This run uses the IHP SG13G2 PDK with a modified .lib file. The gates' delay, capacitance and power values were changed, so the results differ from those of the original IHP SG13G2. The other PDK files (.lef, .gds, wire RC) are unchanged.

### config.mk
export PLATFORM = ihp-sg13g2
export DESIGN_NAME = inst_mem_loader_flat
export DESIGN_NICKNAME = d
export VERILOG_FILES = /design/src/rtl/inst_mem_loader_pkg.sv /design/src/rtl/inst_mem_loader_if.sv /design/src/rtl/inst_mem_loader_byte_packer.sv /design/src/rtl/inst_mem_loader.sv /design/src/flat_wrapper.sv
export SDC_FILE = /design/constraint.sdc
export NUM_CORES = 1
export LEC_CHECK = 0
export BUFFER_PORTS_ARGS = -buffer_cell sg13g2_buf_4
export CAP_MARGIN = 20
export CELL_PAD_IN_SITES_DETAIL_PLACEMENT = 0
export CELL_PAD_IN_SITES_GLOBAL_PLACEMENT = 1
export CORE_ASPECT_RATIO = 1.4
export CORE_UTILIZATION = 44
export DETAILED_ROUTE_END_ITERATION = 10
export GPL_TIMING_DRIVEN = 0
export LIB_FILES = /design/modified/sg13g2_stdcell_typ_1p20V_25C.lib
export PLACE_DENSITY_LB_ADDON = 0.05
export SKIP_LAST_GASP = 1
export SYNTH_ARGS = -nofsm -noshare
export SYNTH_HDL_FRONTEND = slang
export SYNTH_SLANG_ARGS = --single-unit
### constraint.sdc
create_clock -name clk -period 2.2 [get_ports clk]
set_input_delay 0.11 -clock clk [delete_from_list [all_inputs] [get_ports clk]]
set_output_delay 0.11 -clock clk [all_outputs]
set_load 0.005 [all_outputs]
### src/rtl/inst_mem_loader_pkg.sv
// Shared data-path definitions for the instruction-memory loader:
// word geometry and the loader FSM encoding.
package inst_mem_loader_pkg;
  localparam int WORD_BYTES = 4;
  localparam int IDX_W      = $clog2(WORD_BYTES);

  typedef enum logic [1:0] {
    IDLE  = 2'd0,
    RECV  = 2'd1,
    WRITE = 2'd2,
    DONE  = 2'd3
  } ld_state_t;
endpackage

### src/rtl/inst_mem_loader_if.sv
// Byte-stream input and instruction-memory write port of the loader.
// The slave side is the loader; the master side is stream source plus memory.
interface inst_mem_loader_if;
  logic        in_valid;
  logic [7:0]  in_data;
  logic        in_ready;
  logic        mem_we;
  logic [31:0] mem_addr;
  logic [31:0] mem_wdata;

  modport master (
    output in_valid, in_data,
    input  in_ready, mem_we, mem_addr, mem_wdata
  );

  modport slave (
    input  in_valid, in_data,
    output in_ready, mem_we, mem_addr, mem_wdata
  );
endinterface

### src/rtl/inst_mem_loader_byte_packer.sv
// Big-endian byte-to-word assembler: lane idx 0 lands in the top byte.
// word_full flags the byte that completes the word.
module byte_packer
  import inst_mem_loader_pkg::*;
(
  input  logic                  clk,
  input  logic                  reset,
  input  logic                  en,
  input  logic [IDX_W-1:0]      idx,
  input  logic [7:0]            din,
  output logic [8*WORD_BYTES-1:0] word,
  output logic                  word_full
);
  assign word_full = en && (idx == IDX_W'(WORD_BYTES-1));

  always_ff @(posedge clk or negedge reset) begin
    if (!reset) begin
      word <= '0;
    end else begin
      for (int i = 0; i < WORD_BYTES; i++)
        if (en && idx == IDX_W'(i)) word[8*(WORD_BYTES-1-i) +: 8] <= din;
    end
  end
endmodule

### src/rtl/inst_mem_loader.sv
// Streams bytes into 32-bit words and writes them to instruction memory
// starting at BASE_ADDR; oversize requests are rejected with a sticky error.
module inst_mem_loader
  import inst_mem_loader_pkg::*;
#(
  parameter logic [31:0] BASE_ADDR   = 32'd0,
  parameter int          DEPTH_WORDS = 64
) (
  input  logic               clk,
  input  logic               reset,
  input  logic               start,
  input  logic [15:0]        num_words,
  inst_mem_loader_if.slave   bus,
  output logic               busy,
  output logic               done,
  output logic               error
);
  localparam logic [16:0] DEPTH_LIM = 17'(DEPTH_WORDS);

  ld_state_t        state, nxt;
  logic [15:0]      cnt;
  logic [31:0]      addr;
  logic [IDX_W-1:0] byte_idx;
  logic             accept, word_full, too_big, zero_len;

  assign accept   = bus.in_valid && (state == RECV);
  assign too_big  = {1'b0, num_words} > DEPTH_LIM;
  assign zero_len = (num_words == 16'd0);
  assign bus.mem_addr = addr;

  byte_packer u_pack (
    .clk       (clk),
    .reset     (reset),
    .en        (accept),
    .idx       (byte_idx),
    .din       (bus.in_data),
    .word      (bus.mem_wdata),
    .word_full (word_full)
  );

  always_comb begin
    nxt          = state;
    bus.in_ready = 1'b0;
    bus.mem_we   = 1'b0;
    busy         = 1'b0;
    done         = 1'b0;
    case (state)
      IDLE: if (start) begin
        if (zero_len)      nxt = DONE;
        else if (!too_big) nxt = RECV;
      end
      RECV: begin
        bus.in_ready = 1'b1;
        busy         = 1'b1;
        if (word_full) nxt = WRITE;
      end
      WRITE: begin
        bus.mem_we = 1'b1;
        busy       = 1'b1;
        nxt        = (cnt == 16'd1) ? DONE : RECV;
      end
      DONE: begin
        busy = 1'b1;
        done = 1'b1;
        nxt  = IDLE;
      end
      default: nxt = IDLE;
    endcase
  end

  always_ff @(posedge clk or negedge reset) begin
    if (!reset) state <= IDLE;
    else        state <= nxt;
  end

  always_ff @(posedge clk or negedge reset) begin
    if (!reset) begin
      cnt      <= '0;
      addr     <= BASE_ADDR;
      byte_idx <= '0;
      error    <= 1'b0;
    end else begin
      // a zero-length start is still an accepted start, so it clears error
      if (state == IDLE && start) begin
        if (zero_len) begin
          error <= 1'b0;
        end else if (too_big) begin
          error <= 1'b1;
        end else begin
          error    <= 1'b0;
          cnt      <= num_words;
          addr     <= BASE_ADDR;
          byte_idx <= '0;
        end
      end
      if (accept) byte_idx <= byte_idx + 1'b1;
      if (state == WRITE) begin
        addr <= addr + 32'd4;
        cnt  <= cnt - 16'd1;
      end
    end
  end
endmodule

### src/flat_wrapper.sv
// flat-port wrapper written by rule: the top's interface ports become plain ports
module inst_mem_loader_flat import inst_mem_loader_pkg::*;
#(
  parameter logic [31:0] BASE_ADDR   = 32'd0,
  parameter int          DEPTH_WORDS = 64
)
  (clk, reset, start, num_words, busy, done, error, bus_in_valid, bus_in_data, bus_in_ready, bus_mem_we, bus_mem_addr, bus_mem_wdata);
  inst_mem_loader_if bus_i ();
  input  logic clk;
  input  logic reset;
  input  logic start;
  input  logic [15:0] num_words;
  output logic busy;
  output logic done;
  output logic error;
  input wire logic [$bits(bus_i.in_valid)-1:0] bus_in_valid;
  input wire logic [$bits(bus_i.in_data)-1:0] bus_in_data;
  output wire logic [$bits(bus_i.in_ready)-1:0] bus_in_ready;
  output wire logic [$bits(bus_i.mem_we)-1:0] bus_mem_we;
  output wire logic [$bits(bus_i.mem_addr)-1:0] bus_mem_addr;
  output wire logic [$bits(bus_i.mem_wdata)-1:0] bus_mem_wdata;
  assign bus_i.in_valid = bus_in_valid;
  assign bus_i.in_data = bus_in_data;
  assign bus_in_ready = bus_i.in_ready;
  assign bus_mem_we = bus_i.mem_we;
  assign bus_mem_addr = bus_i.mem_addr;
  assign bus_mem_wdata = bus_i.mem_wdata;
  inst_mem_loader #(.BASE_ADDR(BASE_ADDR), .DEPTH_WORDS(DEPTH_WORDS)) u_core (.clk(clk), .reset(reset), .start(start), .num_words(num_words), .bus(bus_i), .busy(busy), .done(done), .error(error));
endmodule
### ihp-sg13g2_excerpts/config.mk
# From ihp-sg13g2/config.mk (excerpt)
# The design's config.mk overrides what is set with ?=.
export DONT_USE_CELLS += \
sg13g2_lgcp_1 \
sg13g2_sighold \
sg13g2_slgcp_1 \
sg13g2_dfrbp_2
export IO_PLACER_V ?= Metal2
export IO_PLACER_H ?= Metal3
export CORE_MARGIN ?= 17.5
export PLACE_DENSITY ?= 0.65
export MIN_ROUTING_LAYER    ?= Metal2
export MAX_ROUTING_LAYER    ?= Metal5
### ihp-sg13g2_excerpts/tech.lef
# From ihp-sg13g2/lef/sg13g2_tech.lef (excerpt)
LAYER Metal2
  TYPE ROUTING ;
  DIRECTION VERTICAL ;
  PITCH 0.48 ;
  WIDTH 0.20 ;
END Metal2
LAYER Metal3
  TYPE ROUTING ;
  DIRECTION HORIZONTAL ;
  PITCH 0.42 ;
  WIDTH 0.20 ;
END Metal3
LAYER Metal4
  TYPE ROUTING ;
  DIRECTION VERTICAL ;
  PITCH 0.48 ;
  WIDTH 0.20 ;
END Metal4
LAYER Metal5
  TYPE ROUTING ;
  DIRECTION HORIZONTAL ;
  PITCH 0.42 ;
  WIDTH 0.20 ;
END Metal5
# From ihp-sg13g2/lef/sg13g2_stdcell.lef (excerpt)
SITE CoreSite
  CLASS CORE ;
  SIZE 0.48 BY 3.78 ;
END CoreSite
### ihp-sg13g2_excerpts/setRC.tcl
# From ihp-sg13g2/setRC.tcl (excerpt)
# kohm/um and pF/um, for estimates until the routed wires are extracted.
set_layer_rc -layer Metal2 -resistance 2.53519E-03 -capacitance 1.69121E-04
set_layer_rc -layer Metal3 -resistance 1.54329E-03 -capacitance 1.82832E-04
set_layer_rc -layer Metal4 -resistance 6.31424E-04 -capacitance 1.66454E-04
set_layer_rc -layer Metal5 -resistance 6.84051E-04 -capacitance 8.57431E-05
set_wire_rc -signal -resistance 2.07259E-03 -capacitance 1.73072E-04
set_wire_rc -clock -resistance 2.48603E-03 -capacitance 1.44812E-04
### ihp-sg13g2_excerpts/modified/cells.lib
/* modified .lib (not the original values) */
/* An excerpt, not the whole library; the values are the modified ones that the flow read. It holds,
   for a selection of cell families, the type with the most instances after synthesis. Some cells of
   the worst setup path after layout are included. Some of that path's arcs have their delay table,
   with only the index points near the path's slews and loads. Of an arc's conditions, only those
   that set its delay on the path are kept. The other tables are samples, cut to their first index
   points. Other cells, attributes and tables are omitted. */
/* /design/modified/sg13g2_stdcell_typ_1p20V_25C.lib (modified) */
library (sg13g2_stdcell_typ_1p20V_25C) {
  delay_model : table_lookup;
  capacitive_load_unit (1,pf);
  leakage_power_unit : "1pW";
  time_unit : "1ns";
  voltage_unit : "1V";
  nom_voltage : 1.2;
  power_lut_template (POWER_7x7ds1) {
    variable_1 : input_transition_time;
    variable_2 : total_output_net_capacitance;
  }
  lu_table_template (TIMING_DELAY_7x7ds1) {
    variable_1 : input_net_transition;
    variable_2 : total_output_net_capacitance;
  }
  power_lut_template (passive_POWER_7x1ds1) {
    variable_1 : input_transition_time;
  }
  cell (sg13g2_a21oi_1) {
    area : 9.072;
    cell_leakage_power : 81.2787;
    pin (Y) {
      direction : "output";
      function : "!((A1*A2)+B1)";
      timing () {
        related_pin : "B1";
        timing_sense : negative_unate;
        timing_type : combinational;
        when : "(A1 * !A2)";
        cell_fall (TIMING_DELAY_7x7ds1) {
          index_1 ("0.174, 0.3294");
          index_2 ("0.001, 0.0234, 0.039");
          values ( \
            "0.0517474, 0.144168, 0.185337", \
            "0.0656241, 0.192283, 0.245014" \
          );
        }
      }
    }
    pin (A1) {
      direction : "input";
      capacitance : 0.0030742;
    }
    pin (A2) {
      direction : "input";
      capacitance : 0.00311048;
    }
    pin (B1) {
      direction : "input";
      capacitance : 0.00293586;
    }
  }
  cell (sg13g2_and2_1) {
    area : 9.072;
    cell_leakage_power : 57.7962;
    pin (X) {
      direction : "output";
      function : "(A*B)";
      timing () {
        related_pin : "A";
        timing_sense : positive_unate;
        timing_type : combinational;
        cell_rise (TIMING_DELAY_7x7ds1) {
          index_1 ("0.0186, 0.0966");
          index_2 ("0.001, 0.0234");
          values ( \
            "0.0682864, 0.139134", \
            "0.101442, 0.173292" \
          );
        }
      }
    }
    pin (A) {
      direction : "input";
      capacitance : 0.0031782;
    }
    pin (B) {
      direction : "input";
      capacitance : 0.00317015;
    }
  }
  cell (sg13g2_buf_1) {
    area : 7.2576;
    cell_leakage_power : 81.6346;
    pin (X) {
      direction : "output";
      function : "A";
      timing () {
        related_pin : "A";
        timing_sense : positive_unate;
        timing_type : combinational;
        cell_rise (TIMING_DELAY_7x7ds1) {
          index_1 ("0.0186, 0.0966, 0.174, 0.3294, 0.6408");
          index_2 ("0.001, 0.0234, 0.039, 0.0648");
          values ( \
            "0.0417488, 0.0968646, 0.133468, 0.193888", \
            "0.0696984, 0.125352, 0.162015, 0.22234", \
            "0.0871819, 0.143454, 0.180048, 0.240474", \
            "0.111643, 0.170271, 0.206796, 0.266949", \
            "0.144527, 0.209167, 0.245378, 0.305455" \
          );
        }
      }
    }
    pin (A) {
      direction : "input";
      capacitance : 0.00242183;
    }
  }
  cell (sg13g2_dfrbpq_1) {
    area : 48.9888;
    cell_leakage_power : 372.677;
    pin (Q) {
      direction : "output";
      function : "IQ";
      timing () {
        related_pin : "CLK";
        timing_sense : non_unate;
        timing_type : rising_edge;
        cell_rise (TIMING_DELAY_7x7ds1) {
          index_1 ("0.0186, 0.0966, 0.174");
          index_2 ("0.0234, 0.039");
          values ( \
            "0.232634, 0.278116", \
            "0.272687, 0.318291", \
            "0.299513, 0.345105" \
          );
        }
      }
    }
    pin (CLK) {
      direction : "input";
      capacitance : 0.00252041;
      internal_power () {
        rise_power (passive_POWER_7x1ds1) {
          index_1 ("0.0186, 0.0966, 0.174");
          values ( \
            "0.0112677, 0.0108737, 0.0109006" \
          );
        }
      }
    }
    pin (D) {
      direction : "input";
      capacitance : 0.00129185;
    }
    pin (RESET_B) {
      direction : "input";
      capacitance : 0.00462886;
    }
    ff (IQ,IQN) {
      clear : "RESET_B'";
      clocked_on : "CLK";
      next_state : "D";
    }
  }
  cell (sg13g2_inv_1) {
    area : 5.4432;
    cell_leakage_power : 46.6224;
    pin (Y) {
      direction : "output";
      function : "!(A)";
      timing () {
        related_pin : "A";
        timing_sense : negative_unate;
        timing_type : combinational;
        cell_rise (TIMING_DELAY_7x7ds1) {
          index_1 ("0.0966, 0.174, 0.3294");
          index_2 ("0.001, 0.0234");
          values ( \
            "0.0354517, 0.113367", \
            "0.0440188, 0.143317", \
            "0.0546905, 0.189647" \
          );
        }
      }
    }
    pin (A) {
      direction : "input";
      capacitance : 0.00372769;
    }
  }
  cell (sg13g2_mux2_1) {
    area : 18.144;
    cell_leakage_power : 142.877;
    pin (X) {
      direction : "output";
      function : "(!S*A0)+(S*A1)";
      timing () {
        related_pin : "A0";
        timing_sense : positive_unate;
        timing_type : combinational;
        cell_rise (TIMING_DELAY_7x7ds1) {
          index_1 ("0.0186, 0.0966, 0.174");
          index_2 ("0.001, 0.0234");
          values ( \
            "0.113533, 0.215019", \
            "0.164568, 0.266532", \
            "0.199297, 0.302544" \
          );
        }
      }
      internal_power () {
        related_pin : "S";
        rise_power (POWER_7x7ds1) {
          index_1 ("0.0186, 0.0966");
          index_2 ("0.001, 0.0234, 0.039");
          values ( \
            "0.00880447, 0.00917365, 0.00920032", \
            "0.00871587, 0.00906633, 0.00912298" \
          );
        }
      }
    }
    pin (A0) {
      direction : "input";
      capacitance : 0.00305861;
    }
    pin (A1) {
      direction : "input";
      capacitance : 0.00317307;
    }
    pin (S) {
      direction : "input";
      capacitance : 0.00555534;
    }
  }
  cell (sg13g2_nand2b_1) {
    area : 9.072;
    pin (Y) {
      direction : "output";
      function : "!(!A_N*B)";
      timing () {
        related_pin : "B";
        timing_sense : negative_unate;
        timing_type : combinational;
        cell_fall (TIMING_DELAY_7x7ds1) {
          index_1 ("0.0966, 0.174");
          index_2 ("0.001, 0.0234, 0.039");
          values ( \
            "0.0709562, 0.194841, 0.270103", \
            "0.087494, 0.230644, 0.309656" \
          );
        }
      }
    }
    pin (A_N) {
      direction : "input";
      capacitance : 0.00230945;
    }
    pin (B) {
      direction : "input";
      capacitance : 0.00311613;
    }
  }
  cell (sg13g2_nand3_1) {
    area : 9.072;
    cell_leakage_power : 61.0294;
    pin (Y) {
      direction : "output";
      function : "!(A*B*C)";
      internal_power () {
        related_pin : "C";
        rise_power (POWER_7x7ds1) {
          index_1 ("0.0186, 0.0966");
          index_2 ("0.001, 0.0234");
          values ( \
            "0.00293375, 0.00294861", \
            "0.00266891, 0.00281552" \
          );
        }
      }
    }
    pin (A) {
      direction : "input";
      capacitance : 0.00296616;
    }
    pin (B) {
      direction : "input";
      capacitance : 0.00309977;
    }
    pin (C) {
      direction : "input";
      capacitance : 0.00306855;
    }
  }
  cell (sg13g2_nor2_1) {
    area : 7.2576;
    cell_leakage_power : 38.1448;
    pin (Y) {
      direction : "output";
      function : "!(A+B)";
      timing () {
        related_pin : "A";
        timing_sense : negative_unate;
        timing_type : combinational;
        cell_rise (TIMING_DELAY_7x7ds1) {
          index_1 ("0.0186, 0.0966, 0.174");
          index_2 ("0.001, 0.0234");
          values ( \
            "0.0574686, 0.236896", \
            "0.0898865, 0.279535", \
            "0.107501, 0.316739" \
          );
        }
      }
    }
    pin (A) {
      direction : "input";
      capacitance : 0.0031319;
    }
    pin (B) {
      direction : "input";
      capacitance : 0.00300663;
    }
  }
  cell (sg13g2_o21ai_1) {
    area : 9.072;
    cell_leakage_power : 60.7872;
    pin (Y) {
      direction : "output";
      function : "!((A1+A2)*B1)";
      timing () {
        related_pin : "A1";
        timing_sense : negative_unate;
        timing_type : combinational;
        cell_rise (TIMING_DELAY_7x7ds1) {
          index_1 ("0.0186, 0.0966");
          index_2 ("0.001, 0.0234");
          values ( \
            "0.0995938, 0.333204", \
            "0.142069, 0.381488" \
          );
        }
      }
    }
    pin (A1) {
      direction : "input";
      capacitance : 0.00397843;
    }
    pin (A2) {
      direction : "input";
      capacitance : 0.00394191;
    }
    pin (B1) {
      direction : "input";
      capacitance : 0.00378736;
    }
  }
  cell (sg13g2_or2_1) {
    area : 9.072;
    cell_leakage_power : 90.767;
    pin (X) {
      direction : "output";
      function : "(A+B)";
      timing () {
        related_pin : "A";
        timing_sense : positive_unate;
        timing_type : combinational;
        cell_rise (TIMING_DELAY_7x7ds1) {
          index_1 ("0.0186, 0.0966");
          index_2 ("0.001, 0.0234, 0.039");
          values ( \
            "0.0552394, 0.119894, 0.162459", \
            "0.0916598, 0.156827, 0.199444" \
          );
        }
      }
    }
    pin (A) {
      direction : "input";
      capacitance : 0.00318469;
    }
    pin (B) {
      direction : "input";
      capacitance : 0.00296328;
    }
  }
  cell (sg13g2_tielo) {
    area : 7.2576;
    cell_leakage_power : 24.8746;
    pin (L_LO) {
      direction : "output";
      function : "0";
    }
  }
  cell (sg13g2_xor2_1) {
    area : 14.5152;
    cell_leakage_power : 131.22;
    pin (X) {
      direction : "output";
      function : "(A^B)";
      timing () {
        related_pin : "A";
        timing_sense : non_unate;
        timing_type : combinational;
        cell_rise (TIMING_DELAY_7x7ds1) {
          index_1 ("0.0186, 0.0966");
          index_2 ("0.001, 0.0234, 0.039");
          values ( \
            "0.0828039, 0.26884, 0.396257", \
            "0.123149, 0.315511, 0.443342" \
          );
        }
      }
    }
    pin (A) {
      direction : "input";
      capacitance : 0.0075263;
    }
    pin (B) {
      direction : "input";
      capacitance : 0.00672765;
    }
  }
}
# results with the modified .lib
* After elaboration in Yosys (flattened, before gate mapping) *
Index checks and enable logic that the tools add are counted.

operators by class
  $add $sub $neg = 3
  $mul = 0
  div/mod/pow operators = 0
  order comparisons = 1
  equal/unequal tests = 14
  shift operators = 0
  multiplexer cells = 24
  bitwise gates (word level) = 0
  reduce and logical (&&, ||, !) cells = 15

operators by type and width
  kind                     count
  $mux W32                 4
  $mux W16                 4
  $add A32 B3 Y32 const B  1
  $mux W2                  9
  $eq A16 B1 Y1 const B    1
  $gt A16 B7 Y1 const B    1
  $logic_not A16 Y1        1
  $sub A16 B1 Y16 const B  1
  $ne A2 B2 Y1 const B     6
  $reduce_and A3 Y1        3
  $eq A2 B2 Y1 const B     4
  $pmux W2 S4              1
  $logic_and A1 B1 Y1      6
  $mux W1                  6
  $eq A2 B1 Y1 const B     2
  $logic_not A2 Y1         2
  $reduce_bool A2 Y1       2
  $ne A3 B3 Y1 const B     1
  $reduce_or A3 Y1         1
  $add A2 B1 Y2 const B    1

word-level totals
  register bits = 85
  latch bits = 0
  bits in writable memories = 0
  ROM bits = 0
  input bits = 28
  output and inout bits = 69
  word-level logic and storage cells = 66
  memories = 0

* Logic depth before layout (Yosys ltp) *
  depth after elaboration = 5
  depth in mapped cells = 7
  mapped depth without buffers = 6

* Hierarchy *
From an unflattened synthesis, not the netlist that was laid out.

unflattened totals
  cells, all modules = 374
  area, all modules = 7065.2 um2

by module, submodules not included
  module           times used  cells an instance  area each (um2)  seq. area each (um2)
  inst_mem_loader  1           301                4828.0           2498.4
  byte_packer      1           73                 2237.2           1567.6

* Least setup slack after synthesis *
No wires, ideal clock.

  kind = flip-flop to flip-flop
  start point = register u_core.state[0]
  end point = register u_core.u_pack.word[10]
  setup time = 134 ps
  arrival time = 1441 ps
  required time = 2066 ps
  slack = 625 ps
  cell stages (with the launch flop) = 5
  path buffers = 0
  clock period less this slack = 1575 ps
  cells stage by stage = dfrbpq_1 nor2b_1 nand2_2 nor3_2 mux2_1

on the way
  longest elaborated chain between the ends = 3

RTL lines
  what                           line                               source
  start, declared                inst_mem_loader.sv:20              ld_state_t state, nxt;
  start signal, assigned         inst_mem_loader.sv:73              else state <= nxt;
  $eq A2 B1 Y1                   inst_mem_loader.sv:26              assign accept = bus.in_valid && (state == RECV);
  $logic_and A1 B1 Y1            inst_mem_loader.sv:26
  $logic_and A1 B1 Y1            inst_mem_loader_byte_packer.sv:21  if (en && idx == IDX_W'(i)) word[8*(WORD_BYTES-1-i) +: 8] <= din;
  end signal, assigned by index  inst_mem_loader_byte_packer.sv:21
  end, declared                  inst_mem_loader_byte_packer.sv:11  output logic [8*WORD_BYTES-1:0] word,

No other way between the ends.
A chain may end at the register's enable or synchronous reset.

* Worst setup path in the final report *
  start point = register u_core.state[1]
  end point = register u_core.addr[3], in the netlist u_core.bus.mem_addr[3]

on the way
  longest elaborated chain between the ends = 4
  elaborated cells between the ends (all ways) = 8
  those cells by class = eq/ne (3); mux (1); reduce/logical (4)

RTL lines
  what                                 line                   source
  $logic_not A2 Y1                     inst_mem_loader.sv:84  if (state == IDLE && start) begin
  $logic_and A1 B1 Y1                  inst_mem_loader.sv:84
  $reduce_bool A2 Y1 (no source line)  -
  $reduce_and A3 Y1 (no source line)   -
  end signal, assigned                 inst_mem_loader.sv:98  addr <= addr + 32'd4;
  end, declared                        inst_mem_loader.sv:22  logic [31:0] addr;

Parallel ways exist; a longest one is shown, timed or not.

* Cells and area after synthesis, for the excerpt's cell types *
instances and area
  cell type         count  area of all instances (um2)
  dfrbpq_1          83     4066.1
  nand3_1           42     381.0
  mux2_1            39     707.6
  o21ai_1           29     263.1
  nor2_1            24     174.2
  inv_1             19     103.4
  a21oi_1           18     163.3
  and2_1            13     117.9
  buf_1             13     94.3
  nand2b_1          7      63.5
  or2_1             6      54.4
  xor2_1            2      29.0
  tielo             1      7.3
  other types (16)  97     1053.9
  all cells         393    7279.1

* Cell delays on the worst setup path of the routed design *
With extracted wires. A load is pins plus wire; the timer also models wire resistance, so a delay can differ from the table's value at that load.

launch
  kind = flip-flop to flip-flop
  clock arrival at the launching flip-flop = 0.2421 ns

arc by arc
  cell type  timing arc  transitions  wire delay to the input (ns)  input slew (ns)  load capacitance (pF)  arc delay (ns)
  dfrbpq_1   CLK->Q      rise->rise   0.0000                        0.0227           0.0331                 0.2627
  nand2b_1   B->Y        rise->fall   0.0006                        0.1466           0.0233                 0.2171
  inv_1      A->Y        fall->rise   0.0005                        0.1762           0.0192                 0.1253
  buf_1      A->X        rise->rise   0.0001                        0.1064           0.0564                 0.2041
  buf_1      A->X        rise->rise   0.0005                        0.1968           0.0225                 0.1448
  buf_1      A->X        rise->rise   0.0001                        0.0843           0.0465                 0.1746
  buf_1      A->X        rise->rise   0.0008                        0.1630           0.0186                 0.1288
  buf_1      A->X        rise->rise   0.0002                        0.0716           0.0560                 0.1922
  a21oi_1    B1->Y       rise->fall   0.0011                        0.1951           0.0193                 0.1324
  buf_1      A->X        fall->fall   0.0002                        0.1820           0.0461                 0.1805
  a21o_1     A2->X       fall->fall   0.0007                        0.1248           0.0020                 0.1328

end of the path
  arrival time = 2.1422 ns
  required time = 2.3228 ns
  slack = 0.1807 ns

# results with the modified .lib
==> results.json <==
{
  "die_y_um": 187,
  "antenna_found_initial": 0,
  "synth_compound_gate_area_share_pct": 8.32,
  "ys_seq_area_share_pct": 55.9,
  "hold_violations": 0,
  "critPathBufInv": 7,
  "rr_worst_depth": 10,
  "wire_per_inst_um": 29.4,
  "p_clk_share_pct": 45.2,
  "ff2ff_setup_slack_ns": 0.18,
  "regArea_sq_um": 4070,
  "portBuffers": 94,
  "ios": 97,
  "path_max_fanout": 8,
  "placementRows": 39,
  "rr_endpoint": "u_core.bus.mem_addr[3]$_DFFE_PN0P_",
  "ant_nets": 0,
  "fin_skew_ns": 0.0179,
  "pwr-share-comb_pct": 6.4,
  "overflow": 0,
  "cts_tree": "built",
  "synth_xor_xnor_area_share_pct": 0.399,
  "setup_viol_count_final": 0,
  "synthTopCellsByArea": "dfrbpq_1 (56%), mux2_1 (9.7%), nand3_1 (5.2%)",
  "max_freq_ghz": 0.495,
  "cp_cell_sequence": "nand2b_1 -> inv_1 -> buf_1 -> buf_1 -> buf_1 -> buf_1 -> buf_1 -> a21oi_1 -> buf_1 -> a21o_1",
  "clk_latency_ns": 0.26,
  "hpwl_um": 12600,
  "cell_internal_pwr_w": 0.00390,
  "critPathCaptureType": "flip-flop",
  "yosys.area_share.simple_pct": 22.8,
  "r2r_start": "u_core.state[1]$_DFFE_PN0P_",
  "ys_types": 29,
  "period_share_pct": 91.8,
  "hold_path_class": "input port to flip-flop",
  "place_congestion": 0.505,
  "multi_input_area_sq_um": 3010,
  "num_vias": 3371,
  "hold_depth": 3,
  "utilization_pct": 61.2,
  "status": "finished with violations",
  "finalCriticalPeriod_ns": 2.02,
  "ys.warnings.count": 1,
  "violations": "max-fanout violations",
  "drt_drc_violations_left": 0,
  "holdPathEnd": "u_core.byte_idx[0]$_DFFE_PN0P_",
  "cap_violations": 0,
  "clk_pin_slew_worst_paths_ns": 0.02,
  "fp.dieW_um": 144,
  "root_buffer": "buf_8",
  "synth-seq-cells": 83,
  "grt_setup_unrepaired": "false",
  "required_ns": 2.32,
  "synth_comb_area_leader": "simple AND/OR/NAND/NOR gates",
  "cp.arrival_ns": 2.14,
  "yosysTopAreaCell": "dfrbpq_1",
  "power_leakage_nw": 237,
  "h-tree-depth": 4,
  "netlist_area_sq_um": 7280,
  "synth_top_area_share_pct": 55.9,
  "nWellTaps": 0,
  "grt_pass1_vias": 3555,
  "core_area_sq_um": 15900,
  "drv_fanout": 1,
  "cpLargestDelayFamily": "buffers and inverters",
  "drtIter0Drc": 175,
  "syn_inst": 393,
  "cts_buffer_depth": 2,
  "area_growth_pct": 33.9,
  "max_stage_delay_ns": 0.26,
  "holdCritStartpoint": "bus_in_valid",
  "avgSynthCellArea_sq_um": 18.5,
  "clkSinkCount": 83,
  "setup.worst_path.class": "flip-flop to flip-flop",
  "finalNetCount": 565,
  "synthMuxAreaShare_pct": 9.72,
  "critPathMostFrequentCell": "buf_1",
  "via_per_inst": 6.15,
  "cts_buffers": 17,
  "seqPwrFrac_pct": 48.4,
  "worst_slew_pin_slew_ns": 0.590,
  "grt_usage_pct": 8.38,
  "maxSlewViolCount": 0,
  "crit_slowest_cell": "dfrbpq_1",
  "drtPass1Iterations": 4,
  "worst_setup_path_start_kind": "flip-flop",
  "grt_pass1_wl_um": 24700,
  "wirelength_um": 16100,
  "setup_tns_ns": 0,
  "p_per_area_nw_per_um2": 467,
  "slew_headroom_pct": 76.4,
  "drive_gt1_share_pct": 25.0,
  "start_util_pct": 45.7,
  "switching_power_w": 0.000658,
  "swShare_pct": 14.4,
  "diodes": 0,
  "peakVddDrop_mv": 9.93,
  "grt_max_degree": 17,
  "fillers": 811,
  "die-area_sq_um": 26900
}
[kinds of logic after synthesis]
kind of cell           Yosys count
AO/OA/AOI/OAI                   62
AND/OR/NAND/NOR                173
XOR/XNOR                         2
flip-flops                      83
buffers and inverters           33
other                            1
multiplexers                    39
[worst reg2reg max path: stages (launching register included)]
cell      delay (ns)
dfrbpq_1        0.26
nand2b_1        0.22
inv_1           0.13
buf_1           0.20
buf_1           0.15
buf_1           0.17
buf_1           0.13
buf_1           0.19
a21oi_1         0.13
buf_1           0.18
a21o_1          0.13
[routing by layer]
metal	track usage [%]	routed length, um
Metal2	21.2	8740
Metal3	13.1	7200
Metal4	0	172
Metal5	0	5
[through the flow]
step	total power [W]	hold WS (ns)	cells	area [sq um]	worst slack [ns]
final	0.00456	0.0609	548	9750	0.181
after floorplan	0.00230	0.212	394	7290	0.625
after global placement	0.00250	0.291	488	8650	0.324
after detailed placement	0.00251	0.294	518	8870	0.200
after CTS	0.00459	0.0522	548	9740	0.196
after global routing	0.00468	0.0645	548	9750	0.0239
[final cells by class]
class,count,share of cell area (%)
Sequential cell,83,41.7
Buffer,14,1.06
Clock buffer,30,8.90
Multi-Input combinational cell,276,30.9
Timing Repair Buffer,124,16.2
Inverter,19,1.06
Tie cell,2,0.149
[placed cells by master, fill, tap and decap left out]
master,n
buf_8,1
buf_1,43
and3_1,7
nand2b_1,7
tielo,2
nor2_2,2
nor4_2,6
buf_4,94
nor2_1,24
a22oi_1,6
buf_2,14
nor3_1,10
nand2_2,1
nand2_1,25
nor3_2,3
or4_1,2
buf_16,16
or2_1,6
nand3_1,42
nand4_1,15
nor2b_1,2
o21ai_1,29
or3_1,1
nand3b_1,2
and2_1,13
inv_1,19
dfrbpq_1,83
mux2_1,39
xor2_1,2
a21o_1,9
nor4_1,5
a21oi_1,18
[flip-flops by register name, indices dropped and copies added (netlist names)]
name / count
u_core.u_pack.word: 32
u_core.bus.mem_addr: 30
u_core.cnt: 16
u_core.byte_idx: 2
u_core.state: 2
u_core.error: 1
[how the worst max path moves through the flow]
stage | endpoint | depth (start not counted) | from
after global placement | u_core.u_pack.word[9]$_DFFE_PN0P_ | 4 | u_core.state[0]$_DFFE_PN0P_
final | u_core.bus.mem_addr[3]$_DFFE_PN0P_ | 10 | u_core.state[1]$_DFFE_PN0P_
after CTS | u_core.bus.mem_addr[24]$_DFFE_PN0P_ | 10 | u_core.state[1]$_DFFE_PN0P_
after floorplan | u_core.u_pack.word[10]$_DFFE_PN0P_ | 4 | u_core.state[0]$_DFFE_PN0P_
after detailed placement | u_core.bus.mem_addr[21]$_DFFE_PN0P_ | 10 | u_core.state[1]$_DFFE_PN0P_
after global routing | u_core.bus.mem_addr[3]$_DFFE_PN0P_ | 10 | u_core.state[1]$_DFFE_PN0P_
[power by group through the flow]
| stage | Sequential, W | Combinational (W) | Clock [W] |
|---|---|---|---|
| after floorplan | 0.00221 | 0.0000911 | 0 |
| after global placement | 0.00222 | 0.000281 | 0 |
| after detailed placement | 0.00222 | 0.000294 | 0 |
| after CTS | 0.00221 | 0.000296 | 0.00209 |
| after global routing | 0.00221 | 0.000317 | 0.00215 |
| final | 0.00220 | 0.000290 | 0.00206 |
[repair_timing]
item | CTS | global route
hold endpoints to repair | 0 | 0
setup buffers | 0 | 0
setup endpoints to repair | 0 | 1
hold buffers | 0 | 0
resized for setup | 0 | 1
[cell usage after synthesis]
| master | number |
|---|---|
| tielo | 1 |
| buf_2 | 1 |
| nor3_2 | 3 |
| or2_1 | 6 |
| nor4_2 | 5 |
| a21o_1 | 9 |
| nand3_1 | 42 |
| nand2_2 | 1 |
| or3_1 | 1 |
| nand2b_1 | 7 |
| and2_1 | 13 |
| nand3b_1 | 2 |
| nor3_1 | 10 |
| inv_1 | 19 |
| mux2_1 | 39 |
| nor4_1 | 6 |
| or4_1 | 2 |
| nor2_2 | 2 |
| buf_1 | 13 |
| a22oi_1 | 6 |
| dfrbpq_1 | 83 |
| xor2_1 | 2 |
| nor2_1 | 24 |
| nand2_1 | 25 |
| o21ai_1 | 29 |
| and3_1 | 7 |
| a21oi_1 | 18 |
| nand4_1 | 15 |
| nor2b_1 | 2 |
Note: power is estimated with default switching activity, not from simulation.
